**src/rtl/alu_rs_scheduler_pkg.sv**
```systemverilog
// Shared types and constants for the ALU reservation station and its issue scheduler.
package alu_rs_scheduler_pkg;

    localparam int ALU_RS_DEPTH     = 8;
    localparam int ALU_RS_ROB_IDX_W = 5;

    typedef logic [ALU_RS_ROB_IDX_W-1:0] rs_tag_t;

    typedef struct packed {
        logic        valid;
        logic [3:0]  alu_op;
        logic [4:0]  rd_addr;
        logic [4:0]  rs1_addr;
        logic [4:0]  rs2_addr;
        logic [31:0] rs1_data;
        logic [31:0] rs2_data;
        rs_tag_t     rob_idx;
    } rs_t;

    typedef struct packed {
        rs_t     op;
        logic    rs1_rdy;
        logic    rs2_rdy;
        rs_tag_t rs1_tag;
        rs_tag_t rs2_tag;
    } alu_rs_slot_t;

    function automatic logic tag_hit(input logic cdb_valid, input rs_tag_t cdb_tag,
                                     input rs_tag_t tag);
        return cdb_valid && (cdb_tag == tag);
    endfunction

endpackage

```
**src/rtl/alu_rs_age_picker.sv**
```systemverilog
// Oldest-first picker: grants the eligible entry that no other eligible entry is older than.
// age[i][j] = 1 means entry i is older than entry j.
module alu_rs_age_picker #(
    parameter int DEPTH = 8
) (
    input  logic [DEPTH-1:0][DEPTH-1:0] age,
    input  logic [DEPTH-1:0]            eligible,
    output logic [DEPTH-1:0]            grant,
    output logic                        any
);

    logic [DEPTH-1:0] older;

    always_comb begin
        grant = '0;
        older = '0;
        for (int i = 0; i < DEPTH; i++) begin
            for (int j = 0; j < DEPTH; j++) begin
                older[j] = (j != i) && eligible[j] && age[j][i];
            end
            grant[i] = eligible[i] && !(|older);
        end
    end

    assign any = |eligible;

endmodule

```
**src/rtl/alu_rs_scheduler.sv**
```systemverilog
// ALU reservation station: dispatch buffering, CDB wakeup, oldest-ready select, registered issue.
// Optional ALU_RS_BYPASS_EN: a fully-ready dispatch goes straight to the issue reg when nothing older is eligible.
module alu_rs_scheduler
    import alu_rs_scheduler_pkg::*;
#(
    parameter int DEPTH     = ALU_RS_DEPTH,
    parameter int ROB_IDX_W = ALU_RS_ROB_IDX_W
) (
    input  logic                      clk,
    input  logic                      rst_n,
    input  logic                      flush,
    input  logic                      disp_valid,
    output logic                      disp_ready,
    input  rs_t                       disp_entry,
    input  logic                      disp_rs1_rdy,
    input  logic                      disp_rs2_rdy,
    input  logic [ROB_IDX_W-1:0]      disp_rs1_tag,
    input  logic [ROB_IDX_W-1:0]      disp_rs2_tag,
    input  logic                      cdb_valid,
    input  logic [ROB_IDX_W-1:0]      cdb_rob_idx,
    input  logic [31:0]               cdb_data,
    output logic                      issue_valid,
    output rs_t                       issue_entry,
    input  logic                      issue_ready,
    output logic [$clog2(DEPTH):0]    occupancy
);

    localparam int IDX_W = $clog2(DEPTH);
    localparam int CNT_W = IDX_W + 1;

    alu_rs_slot_t                  slot_q [DEPTH];
    logic [DEPTH-1:0][DEPTH-1:0]   age_q;
    rs_t                           issue_q;
    logic [CNT_W-1:0]              occ_q;

    logic [DEPTH-1:0] slot_valid, eligible, grant;
    logic             any_elig;
    logic [IDX_W-1:0] grant_idx, free_idx;
    alu_rs_slot_t     disp_slot;
    logic             adv, disp_fire, issue_fire, bypass, write_rs;

    always_comb begin
        slot_valid = '0;
        eligible   = '0;
        for (int i = 0; i < DEPTH; i++) begin
            slot_valid[i] = slot_q[i].op.valid;
            eligible[i]   = slot_q[i].op.valid && slot_q[i].rs1_rdy && slot_q[i].rs2_rdy;
        end
    end

    alu_rs_age_picker #(.DEPTH(DEPTH)) u_picker (
        .age      (age_q),
        .eligible (eligible),
        .grant    (grant),
        .any      (any_elig)
    );

    always_comb begin
        grant_idx = '0;
        free_idx  = '0;
        for (int i = DEPTH - 1; i >= 0; i--) begin
            if (!slot_valid[i]) free_idx = IDX_W'(i);
        end
        for (int i = 0; i < DEPTH; i++) begin
            if (grant[i]) grant_idx = IDX_W'(i);
        end
    end

    // x0 sources are ready with zero regardless of tag; otherwise a same-edge CDB hit is captured
    always_comb begin
        disp_slot          = '0;
        disp_slot.op       = disp_entry;
        disp_slot.op.valid = 1'b1;
        disp_slot.rs1_tag  = disp_rs1_tag;
        disp_slot.rs2_tag  = disp_rs2_tag;
        if (disp_entry.rs1_addr == 5'd0) begin
            disp_slot.rs1_rdy     = 1'b1;
            disp_slot.op.rs1_data = '0;
        end else if (disp_rs1_rdy) begin
            disp_slot.rs1_rdy = 1'b1;
        end else if (tag_hit(cdb_valid, cdb_rob_idx, disp_rs1_tag)) begin
            disp_slot.rs1_rdy     = 1'b1;
            disp_slot.op.rs1_data = cdb_data;
        end
        if (disp_entry.rs2_addr == 5'd0) begin
            disp_slot.rs2_rdy     = 1'b1;
            disp_slot.op.rs2_data = '0;
        end else if (disp_rs2_rdy) begin
            disp_slot.rs2_rdy = 1'b1;
        end else if (tag_hit(cdb_valid, cdb_rob_idx, disp_rs2_tag)) begin
            disp_slot.rs2_rdy     = 1'b1;
            disp_slot.op.rs2_data = cdb_data;
        end
    end

    assign disp_ready = (occ_q != CNT_W'(DEPTH));
    assign adv        = !issue_q.valid || issue_ready;
    assign disp_fire  = disp_valid && disp_ready;
    assign issue_fire = adv && any_elig;
`ifdef ALU_RS_BYPASS_EN
    assign bypass     = adv && !any_elig && disp_fire && disp_slot.rs1_rdy && disp_slot.rs2_rdy;
`else
    assign bypass     = 1'b0;
`endif
    assign write_rs   = disp_fire && !bypass;

    always_ff @(posedge clk or negedge rst_n) begin
        if (!rst_n) begin
            for (int i = 0; i < DEPTH; i++) slot_q[i] <= '0;
            age_q   <= '0;
            issue_q <= '0;
            occ_q   <= '0;
        end else if (flush) begin
            for (int i = 0; i < DEPTH; i++) slot_q[i].op.valid <= 1'b0;
            age_q         <= '0;
            issue_q.valid <= 1'b0;
            occ_q         <= '0;
        end else begin
            for (int i = 0; i < DEPTH; i++) begin
                if (slot_q[i].op.valid) begin
                    if (!slot_q[i].rs1_rdy && tag_hit(cdb_valid, cdb_rob_idx, slot_q[i].rs1_tag)) begin
                        slot_q[i].rs1_rdy     <= 1'b1;
                        slot_q[i].op.rs1_data <= cdb_data;
                    end
                    if (!slot_q[i].rs2_rdy && tag_hit(cdb_valid, cdb_rob_idx, slot_q[i].rs2_tag)) begin
                        slot_q[i].rs2_rdy     <= 1'b1;
                        slot_q[i].op.rs2_data <= cdb_data;
                    end
                end
            end
            if (issue_fire) begin
                slot_q[grant_idx].op.valid <= 1'b0;
                issue_q                    <= slot_q[grant_idx].op;
            end else if (bypass) begin
                issue_q <= disp_slot.op;
            end else if (adv) begin
                issue_q.valid <= 1'b0;
            end
            // new entry is younger than everything currently resident
            if (write_rs) begin
                slot_q[free_idx] <= disp_slot;
                age_q[free_idx]  <= '0;
                for (int j = 0; j < DEPTH; j++) begin
                    if (slot_valid[j]) age_q[j][free_idx] <= 1'b1;
                end
            end
            occ_q <= occ_q + CNT_W'(write_rs) - CNT_W'(issue_fire);
        end
    end

    assign issue_valid = issue_q.valid;
    assign issue_entry = issue_q;
    assign occupancy   = occ_q;

endmodule

```
**config.mk**
```make
export PLATFORM = asap7
export DESIGN_NAME = alu_rs_scheduler
export DESIGN_NICKNAME = d
export VERILOG_FILES = /design/src/rtl/alu_rs_scheduler_pkg.sv /design/src/rtl/alu_rs_age_picker.sv /design/src/rtl/alu_rs_scheduler.sv
export SDC_FILE = /design/constraint.sdc
export NUM_CORES = 2
export LEC_CHECK = 0
export CAP_MARGIN = 20
export CORE_MARGIN = 3
export CORE_UTILIZATION = 50
export CORNER = WC
export CTS_CLUSTER_DIAMETER = 15
export DETAILED_ROUTE_END_ITERATION = 16
export DONT_BUFFER_PORTS = 1
export PLACE_DENSITY = 0.77
export RECOVER_POWER = 25
export SYNTH_ARGS = -nofsm -noshare
export SYNTH_HDL_FRONTEND = slang
export SYNTH_HIERARCHICAL = 1
export SYNTH_MINIMUM_KEEP_SIZE = 0
export SYNTH_SLANG_ARGS = --single-unit
```
**constraint.sdc**
```tcl
# times in ps, capacitances in fF
create_clock -name clk -period 1060 [get_ports clk]
set_input_delay 106 -clock clk [delete_from_list [all_inputs] [get_ports clk]]
set_output_delay 106 -clock clk [all_outputs]
set_load 2 [all_outputs]
```
==> impl_metrics.toml <==
[layout]
area_growth_pct = 5.929
nets = 6573
ff_latch_area_um2 = 360.1
num_antenna_cells = 0
fin_cells = 6843
drive_above_1_share_pct = 23.46
final.fill_count = 7972
multi_input_area_um2 = 389.9
layout.cells.most_common_list = "950 x DFFASRHQNx1, 950 x TIEHIx1, 669 x AO21x1"
final_util_pct = 53.57

[placement]
port_buffers = 0
place_inst = 6605
gp_congestion = 0.6103
hpwlAfterDp_um = 15760

[floorplan]
coreArea_mm2 = 0.001631
rows = 149
ios = 239
die_h_um = 46.62
dieArea_mm2 = 0.002174
die_w_um = 46.62
initial_core_util_pct = 50.57

[sta]
worstMarginPinSlew_ps = 591.0
fin_crit_sh_pct = 85.68
finalSetupViolCount = 0
rsz0062_at_grt = "no"
finClkSkew_ps = 18.93
hold_viol = 0
finalSetupTns_ps = 0
maxSlewHeadroom_pct = -84.69
fin_crit_ps = 908.2
fmax_mhz = 1101
final-max-slew-violation-count = 584

[cts]
numCtsBuffers = 53
numClockSinks = 950
cts_max_level = 2
cts_tree = "done"
cts_root_buffer = "BUFx8"
clk_latency_ps = 163
path_clk_slew_ps = 30
clk_path_buf_depth = 3

[logic_synthesis]
synthCells = 5779
syn_area_um2 = 825.1
yosys_warnings = 33
syn_avg_cell_area_um2 = 0.1428

[power_and_ir_drop]
p_per_area_mw_per_mm2 = 2841
ir_drop_v = 0.001650
p_leak_nw = 8746

[flow_run]
maxCapViolCount = 0

[min_path]
min_from = "disp_entry[25]"
hp-class = "primary input to flop"
hold_depth = 3
hold_path_end = "slot_q[239]$_DFFE_PN0N_"

[worst_setup_path]
cp-startpoint = "slot_q[403]$_DFF_PN0_"
r2r_slack_ps = 152
slowest_stage = "DFFASRHQNx1"
crit_family = "compound AO/OA/AOI/OAI gates"
worstSetupPathType = "flop to flop"
r2r_cells = 11
r2r-start = "slot_q[403]$_DFF_PN0_"
critPathBufInv = 2
cp_max_fo = 45
slowest_delay_ps = 130
worst_ep_required_time_ps = 1201
worstPathArrival_ps = 1049
crit_path_end_kind = "flop"
startpoint_type = "flop"
worstReg2RegEnd = "issue_entry[82]$_DFFE_PN0P_"
crit_chain = "OR3x1 -> INVx1 -> AO22x1 -> AO221x1 -> NOR3x1 -> OR2x2 -> OAI21x1 -> BUFx5 -> AOI211x1 -> OA33x2 -> AO21x1"

[global_routing]
grt_pass1_wl_um = 37490
track_usage_pct = 14.32
grt_max_degree = 92
grt-ovfl-total = 0
grt_pass1_vias = 54867

[status]
violations = "slew limit"
outcome = "finished with violations"

[drt]
routed_via_density = 9.507
wl_m4_um = 6180
m3_wirelength_um = 12670
m2_length_um = 6929
ant_nets = 0
drt-total-wl_um = 27190
remaining_drc_errors = 0
wl_per_cell_um = 3.973
drt_iter0_drc = 2244
first_pass_iters = 7
vias = 65056
[per-stage QoR]
step | power [mW] | worst slack, ps | cell area (µm²) | hold slack, ps
global route | 2.542 | 149.7 | 874.0 | 1.763
CTS | 2.470 | 191.7 | 874.8 | 0.6608
floorplan | 1.733 | 326.6 | 866.6 | 77.75
detailed placement | 1.841 | 206.1 | 842.4 | 83.40
finish | 2.483 | 151.8 | 874.0 | 10.46
global placement | 1.831 | 207.6 | 842.4 | 83.49
[worst register-to-register path: cells and delay by family, from the launching register on]
family	cells	stage delay, ps
AOI/OAI and AO/OA	6	425
DFF	1	130
buffers and inverters	2	172
and+or+nand+nor	3	166
[where the power goes]
part	total (mW)	switching [mW]	internal (mW)
logic	0.765	0.371	0.389
registers	1.09	0.123	0.968
clock network	0.625	0.304	0.320
[area by class of cell]
class	count	share of cell area (%)
Tie cell	950	4.755
Multi-Input combinational cell	3601	44.61
Timing Repair Buffer	285	2.709
Sequential cell	950	41.21
Inverter	587	2.948
Clock inverter	18	0.2085
Tap cell	373	1.245
Clock buffer	79	2.319
[per-layer routing]
metal  share of wire (%)  GRT usage [%]  vias to the layer above
M1                     -              -                    20670
M2                    25          29.28                    35382
M3                    47          28.35                     7924
M4                    23          8.670                      987
M5                   4.7          3.898                       80
M6                  0.39         0.1721                       13
M7                  0.11         0.1247                        -
[worst max path at each step]
stage | slack [ps] | to | cells past startpoint
2_1_floorplan | 327 | issue_entry[76]$_DFFE_PN0P_ | 14
3_3_place_gp | 208 | issue_entry[51]$_DFFE_PN0P_ | 12
3_5_place_dp | 206 | issue_entry[51]$_DFFE_PN0P_ | 12
4_1_cts | 192 | issue_entry[52]$_DFFE_PN0P_ | 12
5_1_grt | 150 | issue_entry[79]$_DFFE_PN0P_ | 11
6_report | 152 | issue_entry[82]$_DFFE_PN0P_ | 11
[state kept, by name, indices dropped and copies added (netlist names)]
name and flops:
age_q 49, issue_entry 88, occupancy 4, slot_q 808, issue_valid 1
[repair_timing]
| item | CTS | global route |
|---|---|---|
| setup buffers | 0 | 0 |
| hold buffers | 141 | 0 |
| endpoints found under the hold margin | 646 | 0 |
(Power assumes the default switching activity.)
